### config.mk
export PLATFORM = ihp-sg13g2
export DESIGN_NAME = upsert_evict_fsm
export DESIGN_NICKNAME = d
export VERILOG_FILES = /design/src/rtl/ctrl_types_pkg.sv /design/src/rtl/onehot_prio_sel.sv /design/src/rtl/upsert_evict_fsm.sv
export SDC_FILE = /design/constraint.sdc
export NUM_CORES = 1
export LEC_CHECK = 0
export BUFFER_PORTS_ARGS = -buffer_cell sg13g2_buf_1
export CORE_ASPECT_RATIO = 0.8
export CORE_MARGIN = 17
export CORE_UTILIZATION = 55
export DETAILED_ROUTE_END_ITERATION = 8
export GPL_TIMING_DRIVEN = 0
export PLACE_DENSITY = 0.8
export SLEW_MARGIN = 20
export SYNTH_ARGS = -nofsm -noshare
export SYNTH_HDL_FRONTEND = slang
export SYNTH_SLANG_ARGS = --single-unit
### constraint.sdc
create_clock -name clk -period 1.6 [get_ports clk]
set_input_delay 0.08 -clock clk [delete_from_list [all_inputs] [get_ports clk]]
set_output_delay 0.08 -clock clk [all_outputs]
set_load 0.005 [all_outputs]
### src/rtl/ctrl_types_pkg.sv
// Shared controller types for the cache-controller sub-FSMs.
//   upsert_mode_e  : PUT resolution policy, sampled when an operation starts
//   upsert_state_e : state encoding of the upsert/evict sub-FSM
//   sub_cmd_t      : done/error pulses returned to the parent controller
package ctrl_types_pkg;

  typedef enum logic [1:0] {
    UPS_MODE_UPSERT = 2'd0,
    UPS_MODE_INSERT = 2'd1,
    UPS_MODE_UPDATE = 2'd2
  } upsert_mode_e;

  typedef enum logic [2:0] {
    UPS_ST_IDLE   = 3'd0,
    UPS_ST_LOOKUP = 3'd1,
    UPS_ST_DECIDE = 3'd2,
    UPS_ST_EVICT  = 3'd3,
    UPS_ST_WRITE  = 3'd4,
    UPS_ST_DONE   = 3'd5,
    UPS_ST_ERR    = 3'd6
  } upsert_state_e;

  typedef struct packed {
    logic done;
    logic error;
  } sub_cmd_t;

endpackage

### src/rtl/onehot_prio_sel.sv
// Lowest-set-bit one-hot selector.
//   req_i : candidate vector (e.g. ~used for free-slot search)
//   gnt_o : one-hot of the lowest set bit of req_i, '0 when req_i is '0
module onehot_prio_sel #(
  parameter int unsigned N = 16
) (
  input  logic [N-1:0] req_i,
  output logic [N-1:0] gnt_o
);

  // x & -x isolates the lowest set bit.
  always_comb begin
    gnt_o = req_i & (~req_i + N'(1));
  end

endmodule

### src/rtl/upsert_evict_fsm.sv
// Upsert sub-FSM: resolves a PUT against the CAM lookup result and drives the
// memory-array write lines. Full table + miss either evicts a round-robin victim
// or reports an error, depending on EVICT_EN.
//   clk, rst_n   : clock, asynchronous active-low reset
//   en           : advance enable (0 freezes state and gates all strobes)
//   enter        : start a new operation, aborting any in flight
//   mode         : upsert / insert-only / update-only, sampled on enter
//   hit, hit_idx : CAM lookup result (one-hot index), valid LOOKUP_LAT cycles after enter
//   used         : slot-occupied vector, valid with hit
//   select_out   : write targets an existing entry
//   write_out    : single-cycle write strobe
//   evict_out    : single-cycle eviction strobe
//   idx_out      : one-hot target slot during write/evict, '0 otherwise
//   busy         : operation in progress
//   cmd          : done/error pulses to the parent FSM
module upsert_evict_fsm
  import ctrl_types_pkg::*;
#(
  parameter int unsigned NUM_ENTRIES = 16,
  parameter int unsigned LOOKUP_LAT  = 1,
  parameter bit          EVICT_EN    = 1'b1
) (
  input  logic                   clk,
  input  logic                   rst_n,
  input  logic                   en,
  input  logic                   enter,
  input  upsert_mode_e           mode,
  input  logic                   hit,
  input  logic [NUM_ENTRIES-1:0] hit_idx,
  input  logic [NUM_ENTRIES-1:0] used,
  output logic                   select_out,
  output logic                   write_out,
  output logic                   evict_out,
  output logic [NUM_ENTRIES-1:0] idx_out,
  output logic                   busy,
  output sub_cmd_t               cmd
);

  localparam int unsigned CntW = (LOOKUP_LAT > 1) ? $clog2(LOOKUP_LAT) : 1;
  localparam logic [CntW-1:0] CntLast = CntW'(LOOKUP_LAT - 1);

  upsert_state_e          state_q, state_d;
  upsert_mode_e           mode_q, mode_d;
  logic [CntW-1:0]        lat_cnt_q, lat_cnt_d;
  logic                   hit_q, hit_d;
  logic [NUM_ENTRIES-1:0] hit_idx_q, hit_idx_d;
  logic [NUM_ENTRIES-1:0] used_q, used_d;
  logic [NUM_ENTRIES-1:0] victim_q, victim_d;
  logic [NUM_ENTRIES-1:0] tgt_q, tgt_d;
  logic                   sel_q, sel_d;

  logic [NUM_ENTRIES-1:0] free_gnt;
  logic                   strobe_en;

  onehot_prio_sel #(
    .N (NUM_ENTRIES)
  ) u_free_sel (
    .req_i (~used_q),
    .gnt_o (free_gnt)
  );

  // State and datapath registers.
  always_ff @(posedge clk or negedge rst_n) begin
    if (!rst_n) begin
      state_q   <= UPS_ST_IDLE;
      mode_q    <= UPS_MODE_UPSERT;
      lat_cnt_q <= '0;
      hit_q     <= 1'b0;
      hit_idx_q <= '0;
      used_q    <= '0;
      victim_q  <= NUM_ENTRIES'(1);
      tgt_q     <= '0;
      sel_q     <= 1'b0;
    end else begin
      state_q   <= state_d;
      mode_q    <= mode_d;
      lat_cnt_q <= lat_cnt_d;
      hit_q     <= hit_d;
      hit_idx_q <= hit_idx_d;
      used_q    <= used_d;
      victim_q  <= victim_d;
      tgt_q     <= tgt_d;
      sel_q     <= sel_d;
    end
  end

  // Next-state logic. Decisions use only the latched lookup result.
  always_comb begin
    state_d   = state_q;
    mode_d    = mode_q;
    lat_cnt_d = lat_cnt_q;
    hit_d     = hit_q;
    hit_idx_d = hit_idx_q;
    used_d    = used_q;
    victim_d  = victim_q;
    tgt_d     = tgt_q;
    sel_d     = sel_q;

    if (enter) begin
      state_d   = UPS_ST_LOOKUP;
      lat_cnt_d = '0;
      mode_d    = mode;
    end else if (en) begin
      case (state_q)
        UPS_ST_LOOKUP: begin
          if (lat_cnt_q == CntLast) begin
            hit_d     = hit;
            hit_idx_d = hit_idx;
            used_d    = used;
            state_d   = UPS_ST_DECIDE;
          end else begin
            lat_cnt_d = lat_cnt_q + CntW'(1);
          end
        end
        UPS_ST_DECIDE: begin
          if (hit_q) begin
            // A hit with an empty index breaks the one-hot contract.
            if (mode_q == UPS_MODE_INSERT || hit_idx_q == '0) begin
              state_d = UPS_ST_ERR;
            end else begin
              state_d = UPS_ST_WRITE;
              tgt_d   = hit_idx_q;
              sel_d   = 1'b1;
            end
          end else if (mode_q == UPS_MODE_UPDATE) begin
            state_d = UPS_ST_ERR;
          end else if (!(&used_q)) begin
            state_d = UPS_ST_WRITE;
            tgt_d   = free_gnt;
            sel_d   = 1'b0;
          end else if (EVICT_EN) begin
            state_d = UPS_ST_EVICT;
            tgt_d   = victim_q;
            sel_d   = 1'b0;
          end else begin
            state_d = UPS_ST_ERR;
          end
        end
        UPS_ST_EVICT: begin
          victim_d = {victim_q[NUM_ENTRIES-2:0], victim_q[NUM_ENTRIES-1]};
          state_d  = UPS_ST_WRITE;
        end
        UPS_ST_WRITE: state_d = UPS_ST_DONE;
        UPS_ST_DONE:  state_d = UPS_ST_IDLE;
        UPS_ST_ERR:   state_d = UPS_ST_IDLE;
        default:      state_d = UPS_ST_IDLE;
      endcase
    end
  end

  // Outputs decoded from registered state. Strobes are suppressed while frozen
  // and in the cycle a new operation aborts the current one.
  always_comb begin
    strobe_en  = en & ~enter;
    write_out  = strobe_en & (state_q == UPS_ST_WRITE);
    evict_out  = strobe_en & (state_q == UPS_ST_EVICT);
    select_out = write_out & sel_q;
    idx_out    = (write_out | evict_out) ? tgt_q : '0;
    busy       = (state_q != UPS_ST_IDLE);
    cmd.done   = strobe_en & (state_q == UPS_ST_DONE);
    cmd.error  = strobe_en & (state_q == UPS_ST_ERR);
  end

endmodule
**Yosys cells after proc, flatten, opt, wreduce, memory -nomap -nowiden**

Index checks and enable logic that the tools add are counted.

- Add/sub/neg operators: 2
- $mul: 0
- Div/mod/pow operators: 0
- $lt $le $gt $ge: 0
- Equal/unequal tests: 11
- Shift operators: 0
- Mux-type cells: 20
- Bitwise gates (word level): 12
- Reductions and logical operators: 11

Operator list:

| operator | count |
|---|---|
| $mux 16 | 5 |
| $not 16->16 | 2 |
| $mux 3 | 6 |
| $add 16x1->16 const B | 1 |
| $and 16x16->16 | 1 |
| $logic_not 16->1 | 1 |
| $reduce_and 16->1 | 1 |
| $pmux 3 s4 | 1 |
| $eq 3x3->1 const B | 3 |
| $mux 1 | 7 |
| $and 1x1->1 | 6 |
| $eq 3x2->1 const B | 2 |
| $reduce_and 5->1 | 1 |
| $ne 2x2->1 const B | 2 |
| $reduce_and 2->1 | 2 |
| $reduce_and 4->1 | 1 |
| $reduce_bool 2->1 | 2 |
| $eq 3x1->1 const B | 1 |
| $ne 3x3->1 const B | 1 |
| $reduce_and 3->1 | 1 |
| $reduce_bool 3->1 | 1 |
| $eq 2x1->1 const B | 1 |
| $eq 2x2->1 const B | 1 |
| $mux 2 | 1 |
| other kinds (4) | 5 |

- Register bits after elaboration: 72
- Latch bits: 0
- Bits in writable memories: 0
- Bits in read-only memories: 0
- Input port bits: 39
- Memories kept: 0

**Longest topological paths before layout**

Gate-level depths: netlist of the first run.

- Depth after elaboration: 7
- Depth in mapped cells: 7
- Depth with buffers taken out: 5

**By module**

A second synthesis of the first run with hierarchy kept.

- Cell total of the unflattened synthesis: 378
- Area, all modules: 6736.8 µm²

Modules (own cells, without submodules):

| module | times used | cells an instance | area each (µm²) | sequential area each (µm²) |
|---|---|---|---|---|
| upsert_evict_fsm | 1 | 342 | 6397.5 | 3478.2 |
| onehot_prio_sel | 1 | 36 | 339.3 | 0.0 |

**Least setup slack after synthesis of the first run**

OpenSTA, ideal clock, no wires.

- Kind: register to register
- Start point: register used_q[1]
- End point: register tgt_q[10]
- Library setup time: 0.118 ns
- Arrival: 1.068 ns
- Required time: 1.482 ns
- Setup slack: 0.414 ns
- Stages on the path, launching flop included: 7
- Period minus slack after synthesis: 1.186 ns
- Cells stage by stage: dfrbpq_1 -> nand4_1 -> nor4_2 -> nand2b_2 -> buf_4 -> o21ai_1 -> mux2_1

- Word-level cells in the longest chain between the ends: 7
- Elaborated cells between the ends (all ways): 8
- Classes of those cells: add/sub (1); mux (3); bitwise (3); reduce/logical (1)

Ends and longest elaborated chain:

| element | RTL line | RTL |
|---|---|---|
| start, declared | upsert_evict_fsm.sv:47 | `logic [NUM_ENTRIES-1:0] used_q, used_d;` |
| start signal, assigned | upsert_evict_fsm.sv:80 | `used_q <= used_d;` |
| $not 16->16 | upsert_evict_fsm.sv:58 | `.req_i (~used_q),` |
| $not 16->16 | onehot_prio_sel.sv:13 | `gnt_o = req_i & (~req_i + N'(1));` |
| $add 16x1->16 | onehot_prio_sel.sv:13 |  |
| $and 16x16->16 | onehot_prio_sel.sv:13 |  |
| $mux 16 (*) | upsert_evict_fsm.sv:127 | `end else if (!(&used_q)) begin` |
| $mux 16 (*) | upsert_evict_fsm.sv:125 | `end else if (mode_q == UPS_MODE_UPDATE) begin` |
| $mux 16 (*) | upsert_evict_fsm.sv:116 | `if (hit_q) begin` |
| end signal, assigned | upsert_evict_fsm.sv:82 | `tgt_q <= tgt_d;` |
| end, declared | upsert_evict_fsm.sv:49 | `logic [NUM_ENTRIES-1:0] tgt_q, tgt_d;` |

Every way passes the cells marked *; elsewhere a longest branch is shown, timed or not. The select of a mux whose other input is x is not followed.
A chain may end at the register's enable or synchronous reset.

**Worst setup path after layout of the first run**

- Start point: register state_q[0]
- End point: register hit_idx_q[12]

- Word-level cells in the longest chain between the ends: 2

Ends and longest elaborated chain:

| element | RTL line | RTL |
|---|---|---|
| start, declared | upsert_evict_fsm.sv:42 | `upsert_state_e state_q, state_d;` |
| start signal, assigned | upsert_evict_fsm.sv:75 | `state_q <= state_d;` |
| $eq 3x1->1 | upsert_evict_fsm.sv:104 | `case (state_q)` |
| $reduce_and 4->1 (no line) | n/a |  |
| end signal, assigned | upsert_evict_fsm.sv:79 | `hit_idx_q <= hit_idx_d;` |
| end, declared | upsert_evict_fsm.sv:46 | `logic [NUM_ENTRIES-1:0] hit_idx_q, hit_idx_d;` |

No other way between the ends.

==> qor.yml, run 1 <==
status: "complete, but fails checks"
violations: "max-fanout violations"
crit_type: "flop to flop"
slew-limit-headroom_pct: 90.0
first_global_vias: 3011
root_buffer: "buf_4"
grt_max_degree: 17
finalHoldViolCount: 0
grt-ovfl-total: 0
vias_per_cell: 6.15
drv_fanout: 1
ant_nets: 0
fin_setup_tns_ns: 0
cpMostUsedCell: "buf_2"
die_x_um: 152
cap_viol_max_count: 0
cp_data_arrival_time_ns: 1.71
endpoint_kind: "flop"
timing.fmax_mhz: 671
nNetsFinal: 510
cts_buffer_depth: 2
setup_slack_ns: 0.109
dr.first_iter.drc_count: 236
coreArea_sq_um: 10700
start_util_pct: 57.5
ys_types: 26
skew_ns: 0.00234
ys_seq_area_share_pct: 56.7
wirelength_um: 13000
required_ns: 1.82
n_antenna_cell: 0
critical-path-slowest-cell: "dfrbpq_1"
vias: 2941
p_leak_nw: 238
clkTransAtPathRegs_ns: 0.03
crit_family: "buffers and inverters"
io_pins: 61
clock_latency_ns: 0.33
fin_crit_ns: 1.49
rsz0062_at_grt: "false"
die_h_um: 128
gr-usage-all-layers_pct: 9.43
ir_drop_mv: 9.20
slew_violations: 0
power_mw: 5.37
ys.warnings.count: 1
cts_sinks: 71
period_share_pct: 93.2
hold_path_class: "primary input to flop"
setup_viol: 0
utilization_pct: 74.0
io_buffers: 60
syn_inst: 323
grt_pass1_wl_um: 20300
die-area_sq_um: 19500
dpl.hpwl_um: 9230
drive_above_1_share_pct: 9.00
cp_max_fo: 8
postSynthNetCount: 362
routedWlPerCell_um: 27.3
cts_tree: "built"
cts_buffers: 17
antenna_found_initial: 0
worst_slew_pin_slew_ns: 0.251
fillers: 426
cts_max_level: 4
routabilityCongestion: 0.503
firstDrtPassIters: 4
place_ws_ns: -0.138
cp_cell_sequence: "buf_2 -> nand2b_2 -> nor3_1 -> buf_1 -> buf_2 -> buf_2 -> buf_2 -> mux2_1"
ys_ff_latch: 71
startpoint_type: "flop"
max_stage_delay_ns: 0.20
crit_buf_inv: 5
area_growth_pct: 28.7
syn_area_sq_um: 6130
drc: 0
n_tap_cell: 0
avgSynthCellArea_sq_um: 19.0
num_rows: 24
powerDensity_nw_per_um2: 680
metal layers:
metal	routed length (um)	GRT usage, %	share of wire (%)
Metal2	6330	24.1	48
Metal3	5750	14.7	44
Metal4	903	0.321	6.9
Metal5	63	0	0.48
final cells by class:
type / count / area [sq um] / share of cell area [%]
inverters: 19 / 103 / 1.31
clock buffers: 17 / 392 / 4.97
flip-flops and latches: 71 / 3480 / 44.1
plain buffers: 15 / 125 / 1.59
clock inverters: 9 / 49.0 / 0.621
multi-input cells: 217 / 2450 / 31.0
repair buffers: 130 / 1300 / 16.4
what timing repair did:
action / CTS / global route
setup endpoints to repair: 24 / 40
resized for setup: 8 / 9
hold buffers: 36 / 0
setup buffers: 1 / 5
cloned: 0 / 0
pin swaps: 2 / 1
hold endpoints to repair: 36 / 0
worst min-delay path, stage by stage:
cell and delay (ns):
buf_1 0.13, nand3_1 0.07, a21oi_1 0.07
power by group:
part           internal [mW]  total (mW)  switching (mW)
combinational          0.433       0.793           0.360
clock                  0.770        1.26           0.488
sequential              3.06        3.32           0.252
total                   4.27        5.37            1.10
worst paths after layout:
path,slack (ns),from,depth (start not counted),to
setup / recovery,0.11,state_q[0],8,hit_idx_q[12]
hold / removal,0.06,en,3,state_q[2]
setup reg to reg,0.11,state_q[0],8,hit_idx_q[12]
hold reg to reg,0.29,victim_q[5],2,victim_q[6]
max in group asynchronous,0.85,rst_n,4,used_q[15]
min in group asynchronous,0.15,rst_n,2,hit_idx_q[0]
stage by stage:
stage,instance area [sq um],hold WS [ns],instances
2_1_floorplan,6130,0.133,323
3_3_place_gp,6570,0.236,383
3_5_place_dp,6770,0.242,411
4_1_cts,7830,0.0235,474
5_1_grt,7890,0.0677,478
6_report,7890,0.0644,478
cells in the mapped netlist (all sizes together):
master	n	area [sq um]
dfrbpq	71	3480
mux2	49	891
o21ai	38	345
nand2	37	272
inv	19	103
nor2b	18	163
buf	16	131
a21oi	11	99.8
nor3	10	90.7
nand2b	9	87.1
nor2	9	65.3
nand4	8	87.1
nor4	8	109
a22oi	6	65.1
nand3	6	54.4
and2	3	27.2
nand3b	2	25.4
a21o	1	12.7
and3	1	12.7
or3	1	12.7
registers in the layout, indices dropped and copies added, names as in the netlist:
name and cells:
hit_q 1, used_q 16, tgt_q 16, mode_q 2, hit_idx_q 16, state_q 3
sel_q 1, victim_q 16
cell usage in the layout (no fill, tap or decap), types with 4 or more instances in the layout:
| master | Yosys | routed |
|---|---|---|
| a21oi_1 | 11 | 11 |
| a22oi_1 | 6 | 6 |
| buf_1 | 11 | 95 |
| buf_2 | 4 | 11 |
| buf_4 | 1 | 4 |
| buf_8 | 0 | 16 |
| dfrbpq_1 | 71 | 70 |
| dlygate4sd3_1 | 0 | 36 |
| inv_1 | 19 | 28 |
| mux2_1 | 48 | 48 |
| nand2_1 | 36 | 35 |
| nand2b_1 | 8 | 7 |
| nand3_1 | 6 | 6 |
| nand4_1 | 8 | 8 |
| nor2_1 | 9 | 8 |
| nor2b_1 | 18 | 16 |
| nor3_1 | 10 | 9 |
| nor4_1 | 6 | 6 |
| o21ai_1 | 38 | 38 |
kinds of logic after synthesis:
kind of cell,after synthesis,synth area share [%]
AOI/OAI and AO/OA,56,8.52
buffers and inverters,35,3.82
DFF,71,56.7
muxes,49,14.5
and+or+nand+nor,112,16.4
(Power assumes the default switching activity.)
==> run 2, diff against run 1 <==
--- a/config.mk
+++ b/config.mk
@@ -12,6 +12,7 @@
 export DETAILED_ROUTE_END_ITERATION = 8
 export GPL_TIMING_DRIVEN = 0
 export PLACE_DENSITY = 0.8
+export SETUP_SLACK_MARGIN = 0.15
 export SLEW_MARGIN = 20
 export SYNTH_ARGS = -nofsm -noshare
 export SYNTH_HDL_FRONTEND = slang
==> qor.yml, run 2 (same netlist as run 1, synthesis figures left out) <==
status: "complete, but fails checks"
violations: "max-fanout violations"
setup_slack_ns: 0.181  # +0.0721 ns
layoutNonFillerInstCount: 492  # +2.9%
ir_drop_mv: 9.02  # -2.0%
metal3_usage_pct: 14.8  # +0.053 points
grt-ovfl-total: 0  # unchanged
finalHoldViolCount: 0  # unchanged
clock_latency_ns: 0.34  # about the same
area_growth_pct: 32.3
grtUsagemetal4_pct: 0.419  # +0.099 points
endpoint_kind: "primary output"
p_leak_nw: 227  # -4.6%
startpoint_type: "primary input"
antenna_found_initial: 0  # unchanged
final_cell_mix: "buf_1, dfrbpq_1, mux2_1"
grt_pass1_wl_um: 20600  # +1.5%
die-area_sq_um: 19500  # unchanged
io_pins: 61  # unchanged
drc: 0  # unchanged
fin_area_sq_um: 8110  # +2.8%
cp_max_fo: 8  # unchanged
rr_worst_depth: 10  # +2
whs_path_depth: 3  # unchanged
cts_buffers: 17  # unchanged
rsz0062_at_grt: "true"
io_buffers: 60  # unchanged
wirelength_um: 13700  # +5.1%
clkTransAtPathRegs_ns: 0.03  # about the same
utilization_pct: 76.1  # +2.1 points
gr-usage-all-layers_pct: 9.57  # +0.14 points
firstDrtPassIters: 4  # unchanged
drive_above_1_share_pct: 13.2  # +4.2 points
routedWlPerCell_um: 27.9  # +2.2%
dr.first_iter.drc_count: 304  # +29%
root_buffer: "buf_4"
place_ws_ns: -0.138  # unchanged
dpl_cell_area_sq_um: 6770  # unchanged
powerDensity_nw_per_um2: 669  # -1.7%
fin_setup_tns_ns: 0  # unchanged
first_global_vias: 3048  # +1.2%
crit_type: "primary input to primary output"
cts_max_level: 4  # unchanged
slew-limit-headroom_pct: 90.3  # +0.33 points
vias_per_cell: 6.21  # +0.89%
n_antenna_cell: 0  # unchanged
num_rows: 24  # unchanged
period_share_pct: 88.7  # -4.5 points
vias: 3054  # +3.8%
timing.fmax_mhz: 705  # +5.1%
n_tap_cell: 0  # unchanged
worst_slew_pin_slew_ns: 0.243  # -0.00817 ns
required_ns: 1.52  # -0.30 ns
ant_nets: 0  # unchanged
dp_cells: 411  # unchanged
die_x_um: 152  # unchanged
die_h_um: 128  # unchanged
globalRoutemetal2Util_pct: 24.6  # +0.52 points
cp_data_arrival_time_ns: 1.34  # -0.37 ns
slew_violations: 0  # unchanged
start_util_pct: 57.5  # unchanged
setup_viol: 0  # unchanged
holdWs_ns: 0.0732  # +0.00884 ns
cts_tree: "built"
power_mw: 5.42  # +1.1%
grt-busiest-layer: "Metal2"
cap_viol_max_count: 0  # unchanged
cts_buffer_depth: 2  # unchanged
dpl.hpwl_um: 9230  # unchanged
fin_crit_ns: 1.42  # -0.0721 ns
coreArea_sq_um: 10700  # unchanged
hold_path_class: "primary input to flop"
cts_sinks: 71  # unchanged
nNetsFinal: 524  # +2.7%
mostFrequentLayoutCell: "buf_1"
drv_fanout: 1  # unchanged
routabilityCongestion: 0.503  # unchanged
grt_max_degree: 17  # unchanged
skew_ns: 0.00436  # +0.00201 ns
run 2: routing by layer:
metal,routed length (um),vias up,part of all wire [%]
Metal1,-,1521,-
Metal2,6670,1360,49
Metal3,5890,173,43
Metal4,1160,0,8.4
Metal5,0,-,0
run 2: final timing paths:
path | to | slack (ns) | startpoint
min | state_q[2] | 0.07 | en
max | idx_out[14] | 0.18 | enter
max reg2reg | used_q[6] | 0.22 | state_q[2]
max in group asynchronous | hit_idx_q[12] | 0.87 | rst_n
min reg2reg | victim_q[10] | 0.30 | victim_q[9]
min in group asynchronous | hit_idx_q[0] | 0.14 | rst_n
run 2: cell type report:
type,count,area (sq um)
plain buffers,16,138
clock buffers,17,392
repair buffers,143,1460
inverters,19,103
flip-flops and latches,71,3480
multi-input cells,217,2490
clock inverters,9,49.0
fillers,416,2550
run 2: where the power goes:
group / switching [mW] / internal (mW)
Sequential: 0.254 / 3.07
Clock: 0.497 / 0.770
Combinational: 0.383 / 0.453
run 2: what timing repair did:
action | 4_1_cts | 5_1_grt
hold buffers | 36 | 0
setup buffers | 4 | 15
endpoints found under the hold margin | 36 | 0
gates cloned | 0 | 0
setup endpoints to repair | 53 | 43
pin swaps | 4 | 5
resized for setup | 22 | 23
run 2: worst max-delay path: stages:
cell,delay [ns]
dlygate4sd3_1,0.36
buf_2,0.13
nor2b_2,0.11
nand2_2,0.11
nor3_2,0.13
nor2_2,0.09
buf_2,0.10
buf_8,0.08
nor2b_1,0.06
buf_2,0.08
==> run 3, diff against run 2 <==
--- a/config.mk
+++ b/config.mk
@@ -11,9 +11,10 @@
 export CORE_UTILIZATION = 55
 export DETAILED_ROUTE_END_ITERATION = 8
 export GPL_TIMING_DRIVEN = 0
-export PLACE_DENSITY = 0.8
+export PLACE_DENSITY = 0.79
 export SETUP_SLACK_MARGIN = 0.15
 export SLEW_MARGIN = 20
 export SYNTH_ARGS = -nofsm -noshare
 export SYNTH_HDL_FRONTEND = slang
+export SYNTH_HIERARCHICAL = 1
 export SYNTH_SLANG_ARGS = --single-unit
==> qor.yml, run 3 <==
rsz0062_at_grt: "true"
ir_drop_mv: 11.7  # +30%
mostFrequentLayoutCell: "buf_1"
cp_data_arrival_time_ns: 1.73  # +0.39 ns
synth_most_common_cell: "dfrbpq_1"
rr_worst_depth: 9  # -1
cts_max_level: 4  # unchanged
cts_buffers: 17  # unchanged
endpoint_kind: "flop"
skew_ns: 0.00954  # +0.00519 ns
syn_inst: 378  # +17%
slew-limit-headroom_pct: 87.8  # -2.5 points
synth_largest_type_area_fraction_pct: 51.6  # -5.1 points
root_buffer: "buf_4"
multi_input_area_sq_um: 3000  # +20%
synth_xor_area_share_pct: 0  # unchanged
crit_type: "flop to flop"
nNetsFinal: 582  # +11%
clock_latency_ns: 0.34  # about the same
place_ws_ns: -0.00965  # +0.128 ns
postSynthNetCount: 417  # +15%
synthTopCellsByCount: "dfrbpq_1, mux2_1, a21oi_1"
synth-simple-area-share_pct: 18.6  # +2.1 points
ff_latch_area_sq_um: 3480  # about the same
ant_nets: 0  # unchanged
finalHoldViolCount: 0  # unchanged
cts_buffer_depth: 2  # unchanged
ys_seq_area_share_pct: 51.6  # -5.1 points
powerDensity_nw_per_um2: 598  # -11%
final_cell_mix: "buf_1, dfrbpq_1, mux2_1"
wl_metal4_um: 1290  # +11%
routedWlPerCell_um: 28.9  # +3.7%
slew_violations: 0  # unchanged
required_ns: 1.82  # +0.30 ns
area_growth_pct: 30.5
whs_path_depth: 3  # unchanged
grt_pass1_wl_um: 22900  # +11%
synth-compound-area-share_pct: 7.89  # -0.63 points
die_h_um: 133  # +3.5%
ys_types: 25  # -3.8%
n_antenna_cell: 0  # unchanged
antenna_found_initial: 0  # unchanged
drv_fanout: 1  # unchanged
synthMuxAreaShare_pct: 17.2  # +2.7 points
violations: "max-fanout violations"
cap_viol_max_count: 0  # unchanged
fin_crit_ns: 1.50  # +0.0834 ns
drc: 0  # unchanged
setup_viol: 0  # unchanged
worst_slew_pin_slew_ns: 0.307  # +0.0636 ns
die_x_um: 158  # +3.7%
clkTransAtPathRegs_ns: 0.03  # about the same
period_share_pct: 93.9  # +5.2 points
utilization_pct: 75.4  # -0.63 points
startpoint_type: "flop"
num_rows: 25  # +4.2%
setup_slack_ns: 0.0981  # -0.0834 ns
dr.first_iter.drc_count: 299  # -1.6%
vias_per_cell: 6.30  # +1.5%
dpl.hpwl_um: 10100  # +9.8%
n_tap_cell: 0  # unchanged
top_layer: "Metal5"
status: "complete, but fails checks"
io_buffers: 60  # unchanged
start_util_pct: 57.8  # +0.31 points
p_leak_nw: 256  # +13%
die-area_sq_um: 21000  # +7.4%
cts_tree: "built"
gr-usage-all-layers_pct: 9.62  # +0.052 points
ff2ff_setup_slack_ns: 0.1  # -0.12 ns
io_pins: 61  # unchanged
hold_path_class: "primary input to flop"
wirelength_um: 15900  # +16%
avgSynthCellArea_sq_um: 17.8  # -6.1%
timing.fmax_mhz: 666  # -5.6%
cts_sinks: 71  # unchanged
ys_ff_latch: 71  # unchanged
synth_top_area_cell: "dfrbpq_1"
drive_above_1_share_pct: 11.8  # -1.4 points
grt-ovfl-total: 0  # unchanged
wirelength_metal2_um: 8200  # +23%
ys_top_cells_by_area: "dfrbpq_1, mux2_1, a21oi_1, nor2_1, o21ai_1"
synth_comb_area_leader: "simple AND/OR/NAND/NOR gates"
ys.warnings.count: 4  # +3
wl_metal3_um: 6390  # +8.5%
syn_area_sq_um: 6740  # +9.9%
grt_max_degree: 17  # unchanged
fillers: 448  # +7.7%
first_global_vias: 3420  # +12%
coreArea_sq_um: 11700  # +9.3%
vias: 3465  # +13%
firstDrtPassIters: 4  # unchanged
routabilityCongestion: 0.475  # -5.4%
synth_top_flop_cell: "dfrbpq_1"
cp_max_fo: 8  # unchanged
[run 3: area by class of cell]
cell class,count,area share [%]
clock buffers,17,4.46
inverters,27,1.71
plain buffers,20,2.17
repair buffers,146,17.4
multi-input cells,260,34.1
clock inverters,9,0.557
flip-flops and latches,71,39.6
[run 3: what timing repair did]
item	in CTS	in global routing
hold endpoints to repair	37	0
pin swaps	5	8
hold buffers	37	0
endpoints found under the setup margin	58	33
setup buffers	7	13
resized for setup	18	26
[run 3: report_power, final]
group	total, mW	switching (mW)	internal [mW]
sequential	3.09	0.194	2.89
clock	1.27	0.502	0.771
combinational	0.900	0.441	0.459
[run 3: kinds of logic (layout without fill, tap and decap cells)]
| logic type | Yosys count | count (layout) |
|---|---|---|
| simple gates | 138 | 138 |
| flops | 71 | 71 |
| mux | 64 | 64 |
| compound gates | 58 | 58 |
| buf+inv | 47 | 219 |
[run 3: per-stage QoR]
stage	hold slack, ns	setup TNS (ns)	area (sq um)	power [mW]	std cells
after floorplan	0.136	0	6740	3.59	378
after global placement	0.235	-26.67	7170	3.79	438
after detailed placement	0.239	-0.0419	7380	3.85	467
after CTS	0.00373	0	8560	5.19	537
after global routing	0.0273	-0.000303	8790	5.46	550
final	0.0429	0	8790	5.26	550
[run 3: per-layer routing]
layer   up-vias  track usage (%)
Metal2     1583             24.2
Metal3      191             14.8
Metal4        2            0.493
Metal5        -                0
Metal1     1689                -
[run 3: path summary, 6_finish.rpt]
kind / start / endpoint
worst min-delay path: enter / mode_q[0]
max in group asynchronous: rst_n / tgt_q[12]
worst max-delay path: hit_idx_q[13] / tgt_q[13]
worst min register to register: sel_q / sel_q
worst max register to register: hit_idx_q[13] / tgt_q[13]
min in group asynchronous: rst_n / state_q[2]
[run 3: critical path, stage by stage, from the launching register on]
cell,delay (ns)
dfrbpq_1,0.22
nor4_1,0.31
nand4_1,0.18
buf_2,0.13
nand4_1,0.05
buf_2,0.09
nand2_2,0.06
buf_8,0.09
buf_4,0.10
mux2_1,0.15
